## src/rtl/jt900h_pkg.sv

```systemverilog
// jt900h_pkg: state encoding and register step codes shared by the block-transfer sequencer.
package jt900h_pkg;

    typedef enum logic [2:0] {
        ST_IDLE = 3'd0,
        ST_RD   = 3'd1,
        ST_WR   = 3'd2,
        ST_CMP  = 3'd3,
        ST_UPD  = 3'd4
    } blk_state_t;

    localparam logic [1:0] STEP_BYTE = 2'd0;
    localparam logic [1:0] STEP_WORD = 2'd1;

endpackage

```

## src/rtl/jt900h_blkxfer.sv

```systemverilog
// jt900h_blkxfer: sequencer for LDI/LDD/LDIR/LDDR and CPI/CPD/CPIR/CPDR; issues memory,
// compare and register-step strobes, while the register file does all the arithmetic.
module jt900h_blkxfer
    import jt900h_pkg::*;
#(
    parameter bit IRQ_CHK = 1'b1
) (
    input  logic       clk,
    input  logic       rst_n,
    input  logic       cen,
    input  logic       start,
    input  logic       op_cp,
    input  logic       op_dec,
    input  logic       op_rep,
    input  logic       op_word,
    input  logic       bc_unity,
    input  logic       irq_pend,
    input  logic       mem_ack,
    input  logic       cmp_z,
    output logic       busy,
    output logic       done,
    output logic       again,
    output logic       mem_rd,
    output logic       mem_wr,
    output logic       addr_sel,
    output logic       cmp_en,
    output logic       dec_bc,
    output logic       inc_xde,
    output logic       dec_xde,
    output logic       inc_xix,
    output logic       dec_xix,
    output logic [1:0] reg_step,
    output logic       flag_we,
    output logic       flag_v,
    output logic       flag_z
);

    blk_state_t state, state_nx;
    logic       cp, dec, rep, stop, yield;

    always_ff @(posedge clk or negedge rst_n) begin
        if (!rst_n) begin
            state    <= ST_IDLE;
            cp       <= 1'b0;
            dec      <= 1'b0;
            rep      <= 1'b0;
            reg_step <= STEP_BYTE;
            flag_z   <= 1'b0;
        end else if (cen) begin
            state <= state_nx;
            if (state == ST_IDLE && start) begin
                cp       <= op_cp;
                dec      <= op_dec;
                rep      <= op_rep;
                reg_step <= op_word ? STEP_WORD : STEP_BYTE;
            end
            if (state == ST_CMP) flag_z <= cmp_z;
        end
    end

    // bc_unity still reflects the pre-decrement BC while in UPD
    assign stop  = !rep || bc_unity || (cp && flag_z);
    assign yield = IRQ_CHK && irq_pend;
    assign busy  = state != ST_IDLE;

    always_comb begin
        state_nx = state;
        done     = 1'b0;
        again    = 1'b0;
        mem_rd   = 1'b0;
        mem_wr   = 1'b0;
        addr_sel = 1'b0;
        cmp_en   = 1'b0;
        dec_bc   = 1'b0;
        inc_xde  = 1'b0;
        dec_xde  = 1'b0;
        inc_xix  = 1'b0;
        dec_xix  = 1'b0;
        flag_we  = 1'b0;
        flag_v   = 1'b0;
        case (state)
            ST_IDLE: state_nx = start ? ST_RD : ST_IDLE;
            ST_RD: begin
                mem_rd   = 1'b1;
                state_nx = !mem_ack ? ST_RD : cp ? ST_CMP : ST_WR;
            end
            ST_WR: begin
                mem_wr   = 1'b1;
                addr_sel = 1'b1;
                state_nx = mem_ack ? ST_UPD : ST_WR;
            end
            ST_CMP: begin
                cmp_en   = 1'b1;
                state_nx = ST_UPD;
            end
            ST_UPD: begin
                dec_bc   = 1'b1;
                inc_xix  = !dec;
                dec_xix  = dec;
                inc_xde  = !cp && !dec;
                dec_xde  = !cp && dec;
                flag_we  = 1'b1;
                flag_v   = !bc_unity;
                done     = stop || yield;
                again    = !stop && yield;
                state_nx = (stop || yield) ? ST_IDLE : ST_RD;
            end
            default: state_nx = ST_IDLE;
        endcase
    end

endmodule

```

## config.mk

```make
export PLATFORM = asap7
export DESIGN_NAME = jt900h_blkxfer
export DESIGN_NICKNAME = d
export VERILOG_FILES = /design/src/rtl/jt900h_pkg.sv /design/src/rtl/jt900h_blkxfer.sv
export SDC_FILE = /design/constraint.sdc
export NUM_CORES = 1
export LEC_CHECK = 0
export ABC_AREA = 1
export BUFFER_PORTS_ARGS = -buffer_cell BUFx2_ASAP7_75t_R
export CORE_MARGIN = 1.2
export CORE_UTILIZATION = 49
export CORNER = BC
export DETAILED_ROUTE_END_ITERATION = 10
export PLACE_DENSITY_LB_ADDON = 0.3
export SETUP_SLACK_MARGIN = 2.0
export SLEW_MARGIN = 15
export SYNTH_ARGS = -nofsm -noshare
export SYNTH_HDL_FRONTEND = slang
export SYNTH_SLANG_ARGS = --single-unit
```

## constraint.sdc

```tcl
# times in ps, capacitances in fF
create_clock -name clk -period 240 [get_ports clk]
set_clock_uncertainty 20 [all_clocks]
set_input_delay 48 -clock clk [delete_from_list [all_inputs] [get_ports clk]]
set_output_delay 48 -clock clk [all_outputs]
set_load 2 [all_outputs]
```

==> results.toml, run 1 <==
[place]
portBuffers = 27
dpl.hpwl_um = 165
place.gp.congestion = 0.453

[sta]
final_max_slew_viol_count = 0
slew_headroom = 0.844
fin_setup_tns_ps = 0
rsz0062_at_grt = "no"
tightestPinTransition_ps = 49.8
setup_viol = 0
fmax_ghz = 4.38
hold_viol_final = 0
period_needed_ps = 229
period_share = 0.952

[final_layout]
nFillCells = 118
layout.nets = 126
syn_to_final_growth_pct = 33.7
drive_gt1_frac = 0.455
layout_commonest_cell = "BUFx2"
multi_input_area_um2 = 5.50
register_area_um2 = 3.03
diodes = 0
final_cell_mix = "31 x BUFx2, 11 x INVx1, 9 x NOR2x1"

[logic_synthesis]
synthCells = 76
syn_area_um2 = 9.73
synth_simple_gate_area_frac = 0.429
synth-compound-area-share = 0.136
seq_area_frac_synth = 0.312
synth-seq-cells = 8
synth_comb_area_leader = "simple AND/OR/NAND/NOR gates"
ys.warnings.count = 1
yosys.area_share.adder = 0
async_flop_share = 1.00
synth-main-ff-cell = "DFFASRHQNx1"
ys_types = 22
synth-xor-area-share = 0
synth_area_per_cell_um2 = 0.128

[power]
comb_power_share = 0.552
clkPwrFrac = 0.118
total_power_mw = 0.276
power.internal_mw = 0.150
swShare = 0.457
power_switching_mw = 0.126
pwr-share-seq = 0.330
power_density_mw_per_mm2 = 21200
peakVddDrop_uv = 4660
p_leak_nw = 6.77

[drt]
route.m3.wl_um = 88
viasPerCell = 4.89
num_vias = 694
route.detailed.drc = 0
m2Wirelength_um = 63
drtIter0Drc = 13
firstDrtPassIters = 2
antenna_left = 0
wl_um = 178
wl_per_cell_um = 1.25
wl_m4_um = 14

[grt]
track_usage = 0.0528
grt_max_degree = 11
grt_pass1_wl_um = 310
gr-total-overflow = 0
grt_pass1_vias = 753

[hold_path]
worstHoldPathType = "in2async"

[floorplan]
io_pins = 29
core-area_um2 = 17.7
die_x_um = 6.85
die_y_um = 6.85
fp-row-count = 15
start_util = 0.549
design.die.area_um2 = 47.0

[setup_path]
arrival_ps = 161
worstSetupPathType = "reg2out"
end_kind = "output port"
path_max_fanout = 10
cp.required_ps = 172
critical_path.startpoint_type = "flip-flop"

[cts]
cts_resized = 0
cts_tree = "done"
clk_latency_ps = 27
cts.clk_slew.worst_paths_ps = 11
cts_root_buf = "BUFx2"
cts_buffers = 3
clk_path_buf_depth = 2
cts_sinks = 8
h-tree-depth = 1

[run_status]
status = "complete, no violations"

[run]
cap_violations = 0
-- synthesized netlist by cell type (2+ instances only) --
cell type / number / share of area
AND3x1: 4 / 0.036
DFFASRHQNx1: 8 / 0.31
INVx1: 11 / 0.049
NAND2x1: 3 / 0.027
NOR2x1: 9 / 0.081
AND2x2: 4 / 0.036
BUFx2: 3 / 0.022
NAND3x1: 5 / 0.082
NOR2x2: 2 / 0.030
AOI21x1: 2 / 0.024
AO21x1: 2 / 0.018
OAI21x1: 7 / 0.084
INVx2: 2 / 0.012
NAND2x2: 6 / 0.090
-- power groups by stage --
stage          clock [mW]  sequential [mW]  combinational [mW]
2_1_floorplan           0           0.0977               0.111
3_3_place_gp            0           0.0919               0.152
3_5_place_dp            0           0.0924               0.154
4_1_cts            0.0331           0.0914               0.155
5_1_grt            0.0355           0.0929               0.162
6_report           0.0326           0.0911               0.153
-- worst max-delay path, stage by stage, from the launching register on --
cell and delay (ps):
DFFASRHQNx1 43, INVx1 12, AND3x1 37, AND3x1 25
BUFx2 16
-- area by class of cell --
| cell class | count | share of cell area |
|---|---|---|
| Clock buffer | 3 | 0.0168 |
| Inverter | 14 | 0.0527 |
| Multi-Input combinational cell | 47 | 0.423 |
| Sequential cell | 8 | 0.233 |
| Tap cell | 30 | 0.0673 |
| Tie cell | 9 | 0.0303 |
| Timing Repair Buffer | 31 | 0.177 |
-- sequential cells by signal (all words and copies together), names as in the netlist --
| name | cells |
|---|---|
| rep | 1 |
| flag_z | 1 |
| cp | 1 |
| dec | 1 |
| reg_step | 1 |
| state | 3 |
-- final timing paths --
check                               to  slack (ps)  depth (start not counted)         from
max                            dec_xde          11                          4     state[2]
min                                dec           8                          2        rst_n
max reg2reg                         cp          71                          6     state[0]
min reg2reg                reg_step[0]          25                          3  reg_step[0]
max in group asynchronous     state[1]         180                          2        rst_n
min in group clk                flag_z          14                          3        cmp_z
-- logic make-up (layout without fill, tap and decap cells) --
logic type / after synthesis / count (layout)
simple gates: 35 / 35
buf+inv: 19 / 48
compound gates: 12 / 12
flops: 8 / 8
other cells: 2 / 9
-- per-stage QoR --
stage	util	worst slack (ps)	std cells	cell area [um2]	hold WS [ps]
global placement	0.718	46.2	138	12.7	25.0
finish	0.734	11.5	142	13.0	8.43
global route	0.734	4.08	142	13.0	7.80
detailed placement	0.718	42.4	138	12.7	24.9
CTS	0.734	11.3	142	13.0	8.01
floorplan	-	36.7	83	10.0	11.1
-- layer usage --
| metal | global-route usage | up-vias | share of wire |
|---|---|---|---|
| M1 | - | 292 | - |
| M4 | 0.0188 | 17 | 0.079 |
| M3 | 0.110 | 40 | 0.49 |
| M5 | 0.0378 | 0 | 0.067 |
| M7 | 0 | - | 0 |
| M2 | 0.0922 | 345 | 0.35 |
| M6 | 0 | 0 | 0 |
-- repair_timing --
item / in CTS / in global routing
endpoints found under the hold margin: 8 / 0
setup buffers: 0 / 0
hold buffers: 1 / 0
(Power assumes the default switching activity.)
==> run 2: changes to the inputs <==
ABC_AREA = not set   (was 1)
CORE_UTILIZATION = 46   (was 49)
==> run 2 against run 1 <==
Net effect:
- setup slack worse by 2.6 ps
- non-clock buffer count is 2 higher
- die area down 11%
- synthesized cell count is 18% lower
- hold slack lost 0.18 ps
- core utilization grew 0.52 points
- first-iteration DRC count rose to 2.9 times the previous value
- synthesized area is 21% lower
- cell area down 14%
- count of clock-buffer cells in the layout unchanged
- critical path type unchanged
- critical endpoint is now inc_xde
==> results.toml, run 2 <==
[floorplan]
design.die.area_um2 = 42.0
die_x_um = 6.48
fp-row-count = 14
start_util = 0.507
die_y_um = 6.48
core-area_um2 = 15.1
io_pins = 29

[logic_synthesis]
async_flop_share = 1.00
synth-main-ff-cell = "DFFASRHQNx1"
syn_area_um2 = 7.65
ys_types = 23
synth_top_area_frac = 0.396
synth_area_per_cell_um2 = 0.123
synthCells = 62
yosysMostFrequentCell = "DFFASRHQNx1"
synth_common_cells = "8 x DFFASRHQNx1, 7 x AND3x1, 7 x AO21x1, 7 x INVx1, 6 x NOR2x1"
seq_area_frac_synth = 0.396
synth_area_leaders = "DFFASRHQNx1 40%, AND3x1 8.0%, AO21x1 8.0%"
yosysTopAreaCell = "DFFASRHQNx1"
ys.warnings.count = 1
synth-seq-cells = 8

[grt]
gr-total-overflow = 0
track_usage = 0.0483
grt_max_degree = 9
grt_pass1_wl_um = 250
grt_pass1_vias = 628

[power]
total_power_mw = 0.345
power_density_mw_per_mm2 = 30900
p_leak_nw = 5.68
peakVddDrop_uv = 6200

[sta]
rsz0062_at_grt = "no"
period_needed_ps = 231
hold_viol_final = 0
fin_setup_tns_ps = 0
fmax_ghz = 4.33
final_max_slew_viol_count = 0
setup_viol = 0
tightestPinTransition_ps = 38.7
period_share = 0.963
slew_headroom = 0.879

[setup_path]
cp.required_ps = 172
critical_path.startpoint_type = "flip-flop"
end_kind = "output port"
arrival_ps = 163
cp_slowest_stage_delay_ps = 45
slowest_stage = "DFFASRHQNx1"
path_max_fanout = 5
worst_r2r_path_depth = 5
critical_path.cell_chain = "INVx2 -> OR3x2 -> INVx2 -> AND3x1 -> BUFx2"
worstSetupPathType = "reg2out"
crit_path_frequent_cell = "INVx2"

[cts]
clk_path_buf_depth = 2
cts_root_buf = "BUFx2"
clk_latency_ps = 27
h-tree-depth = 1
cts_tree = "done"
cts_buffers = 3
cts.clk_slew.worst_paths_ps = 11
cts_sinks = 8
cts_resized = 0

[final_layout]
largest_reg_flops = 3
drive_gt1_frac = 0.465
syn_to_final_growth_pct = 45.9
post-route-util = 0.739
layout.nets = 115
top_register = "state"
layout_commonest_cell = "BUFx2"
nFillCells = 83
final_cell_mix = "31 x BUFx2, 8 x DFFASRHQNx1, 8 x TIEHIx1"
diodes = 0

[run]
cap_violations = 0

[drt]
route.detailed.drc = 0
wl_per_cell_um = 1.26
drtIter0Drc = 38
num_vias = 669
antenna_left = 0
viasPerCell = 5.19
wl_um = 162
firstDrtPassIters = 2

[place]
portBuffers = 27
place.gp.congestion = 0.482
dpl.hpwl_um = 135

[run_status]
status = "complete, no violations"

[hold_path]
worstHoldPathType = "in2async"
==> run 2: cell types whose count changed after synthesis, sizes merged, moves of 2 or more <==
| cell | previous run | this run |
|---|---|---|
| AOI21 | 2 | 0 |
| AO21 | 2 | 7 |
| NOR2 | 11 | 7 |
| OR4 | 0 | 2 |
| NAND2 | 9 | 2 |
| AND4 | 0 | 2 |
| NAND3 | 6 | 0 |
| OR3 | 0 | 2 |
| INV | 14 | 10 |
| AND3 | 4 | 7 |
| OAI21 | 7 | 0 |
==> run 2: final cells by class <==
type                       instances  area, um2  area share
sequential                         8       3.03       0.272
timing repair buffer              33       2.48       0.222
multi-input combinational         38       3.73       0.334
tie                                9      0.394      0.0352
clock buffer                       3      0.219      0.0196
tap                               28      0.816      0.0731
inverter                          10      0.496      0.0444
==> run 2: repair_timing <==
item,CTS,global route
setup buffers,1,2
hold buffers,1,0
endpoints found under the setup margin,5,1
hold endpoints to repair,8,0
pin swaps,0,1
==> run 2: report_power, final <==
| part | total, mW | switching (mW) | internal [mW] |
|---|---|---|---|
| Sequential | 0.108 | 0.0239 | 0.0842 |
| Combinational | 0.204 | 0.0999 | 0.105 |
| Clock | 0.0326 | 0.0159 | 0.0167 |
==> run 2: cell families after synthesis <==
kind of cell,Yosys count,share of synthesized area
compound gates,12,0.166
buf+inv,14,0.105
flops,8,0.396
simple gates,26,0.322
other cells,2,0.0114
==> run 2: stage by stage <==
stage          cells  instance area [um2]  worst slack [ps]  hold WS, ps
6_report         129                 11.2              8.84         8.25
5_1_grt          129                 11.2              3.33         8.59
4_1_cts          127                 11.0              5.96         8.24
3_5_place_dp     122                 10.6              24.8         29.2
3_3_place_gp     122                 10.6              27.5         28.4
2_1_floorplan     69                 7.96              35.4         11.1
==> run 2: worst paths after layout <==
path | startpoint | to | slack (ps)
worst max-delay path | state[1] | inc_xde | 9
worst min-delay path | rst_n | dec | 8
worst max register to register | state[0] | rep | 72
worst min register to register | flag_z | flag_z | 29
max in group asynchronous | rst_n | state[2] | 179
min in group clk | op_cp | cp | 13
==> run 2: routing by layer <==
layer / share of wire / global-route usage / wire length [um] / vias up
M1: - / - / - / 271
M7: 0 / 0 / 0 / -
M3: 0.41 / 0.0805 / 67 / 47
M4: 0.12 / 0.0270 / 19 / 14
M6: 0 / 0 / 0 / 0
M5: 0.068 / 0.0338 / 11 / 0
M2: 0.39 / 0.100 / 63 / 337
==> run 2: critical path: cells and delay by family, from the launching register on <==
family | cells | cell delay (ps)
AND/OR/NAND/NOR | 2 | 51
buffers and inverters | 3 | 38
flip-flops | 1 | 45
==> run 3: changes to the inputs <==
CORE_UTILIZATION = 35   (was 46)
CTS_BUF_LIST = BUFx16f_ASAP7_75t_R   (was not set)
PLACE_DENSITY_LB_ADDON = 0.12   (was 0.3)
==> run 3 against run 2 <==
Net effect:
- non-clock buffer count decreased by 2
- core utilization is 14 points lower
- hold slack got worse by 6.4 ps
- first-iteration DRC count is 50% lower
- largest cell class unchanged
- register-to-register slack is essentially flat
- combinational power barely moved
- global-route usage is 0.51 points lower
- setup slack better by 0.39 ps
- flip-flop and latch count stayed put
- via count increased by 2.1%
- routed wire length rose by 4.9%
==> results.toml, run 3 (synthesis results as in run 2) <==
[run_status]
status = "complete, no violations"

[floorplan]
design.die.area_um2 = 50.1
fp-row-count = 16
io_pins = 29
die_x_um = 7.08
die_y_um = 7.08
start_util = 0.386
core-area_um2 = 19.8

[sta]
setup_viol = 0
fmax_ghz = 4.33
rsz0062_at_grt = "no"
tightestPinTransition_ps = 32.8
fin_setup_tns_ps = 0
period_needed_ps = 231
hold_viol_final = 0
slew_headroom = 0.897
fin_ws_ps = 9.23
period_share = 0.962
final_max_slew_viol_count = 0

[final_layout]
diodes = 0
multi_input_area_um2 = 3.73
syn_to_final_growth_pct = 55.1
nFillCells = 123
drive_gt1_frac = 0.455
stdcell_count = 131
post-route-util = 0.599
top_register = "state"
largest_reg_flops = 3
final_cell_mix = "27 x BUFx2, 8 x DFFASRHQNx1, 8 x TIEHIx1"
layout_commonest_cell = "BUFx2"
layout.nets = 113
design_area_um2 = 11.9
register_area_um2 = 3.03

[drt]
route.detailed.drc = 0
antenna_left = 0
wl_per_cell_um = 1.30
viasPerCell = 5.21
firstDrtPassIters = 2
wl_um = 170
num_vias = 683
drtIter0Drc = 19

[grt]
grt_max_degree = 9
track_usage = 0.0432
gr-total-overflow = 0
grt_pass1_vias = 644
grt_pass1_wl_um = 275

[cts]
cts_buffers = 3
cts_tree = "done"
cts_root_buf = "BUFx16f"
cts_sinks = 8
cts.clk_slew.worst_paths_ps = 6
h-tree-depth = 1
postCtsHoldBufs = 0
clk_latency_ps = 26
cts_resized = 0
clk_path_buf_depth = 2
cts_post_setup_buffers_inserted = 0

[power]
comb_power_share = 0.453
swShare = 0.334
peakVddDrop_uv = 9180
power_switching_mw = 0.150
pwr-share-seq = 0.234
power_density_mw_per_mm2 = 37800
power.internal_mw = 0.299
p_leak_nw = 6.42
clkPwrFrac = 0.313

[setup_path]
path_max_fanout = 6
worstSetupPathType = "reg2out"
cp.required_ps = 172
end_kind = "output port"
arrival_ps = 163
critical_path.startpoint_type = "flip-flop"

[run]
cap_violations = 0

[place]
place.gp.congestion = 0.454
dp_cells = 128
dpl.hpwl_um = 137
portBuffers = 27
dp_slack_ps = 36.3
placed_area_um2 = 10.9

[hold_path]
worstHoldPathType = "in2async"
==> run 3: cell count changes in the layout (fill, tap and decap cells not counted) <==
cell	previous run	this run
BUFx16f	0	3
BUFx3	5	4
BUFx2	31	27
==> run 3: routing by layer <==
layer | track usage | routed length [um]
M6 | 0 | 0
M7 | 0 | 0
M4 | 0.0183 | 15
M2 | 0.0944 | 67
M5 | 0.0299 | 12
M3 | 0.0723 | 74
==> run 3: metrics by stage <==
stage	hold WS, ps	power (mW)
after floorplan	11.1	0.248
after global placement	28.1	0.308
after global routing	1.50	0.465
after CTS	2.07	0.451
final	1.87	0.449
after detailed placement	28.3	0.309
==> run 3: path summary, 6_finish.rpt <==
path	start	end	slack, ps	cells past startpoint
min reg2reg	flag_z	flag_z	29	2
min	rst_n	dec	2	1
max	state[0]	inc_xde	9	5
max in group asynchronous	rst_n	state[1]	189	1
max reg2reg	state[0]	dec	71	5
min in group clk	op_word	reg_step[0]	15	2
==> run 3: layout make-up <==
| cell class | instances | area share |
|---|---|---|
| multi-input combinational | 38 | 0.314 |
| tie | 9 | 0.0332 |
| timing repair buffer | 31 | 0.195 |
| tap | 32 | 0.0786 |
| clock buffer | 3 | 0.0811 |
| sequential | 8 | 0.256 |
| inverter | 10 | 0.0418 |
==> run 3: power groups by stage <==
| stage | clock network (mW) | logic [mW] | registers, mW |
|---|---|---|---|
| 3_3_place_gp | 0 | 0.203 | 0.105 |
| 6_report | 0.140 | 0.203 | 0.105 |
| 5_1_grt | 0.143 | 0.216 | 0.107 |
| 4_1_cts | 0.141 | 0.205 | 0.105 |
| 2_1_floorplan | 0 | 0.136 | 0.112 |
| 3_5_place_dp | 0 | 0.204 | 0.105 |
==> run 3: critical path, cell delays in order, from the launching register on <==
cell and delay [ps]:
DFFASRHQNx1 46, INVx3 11, OR3x2 33, INVx2 12, AND3x1 18, BUFx2 15
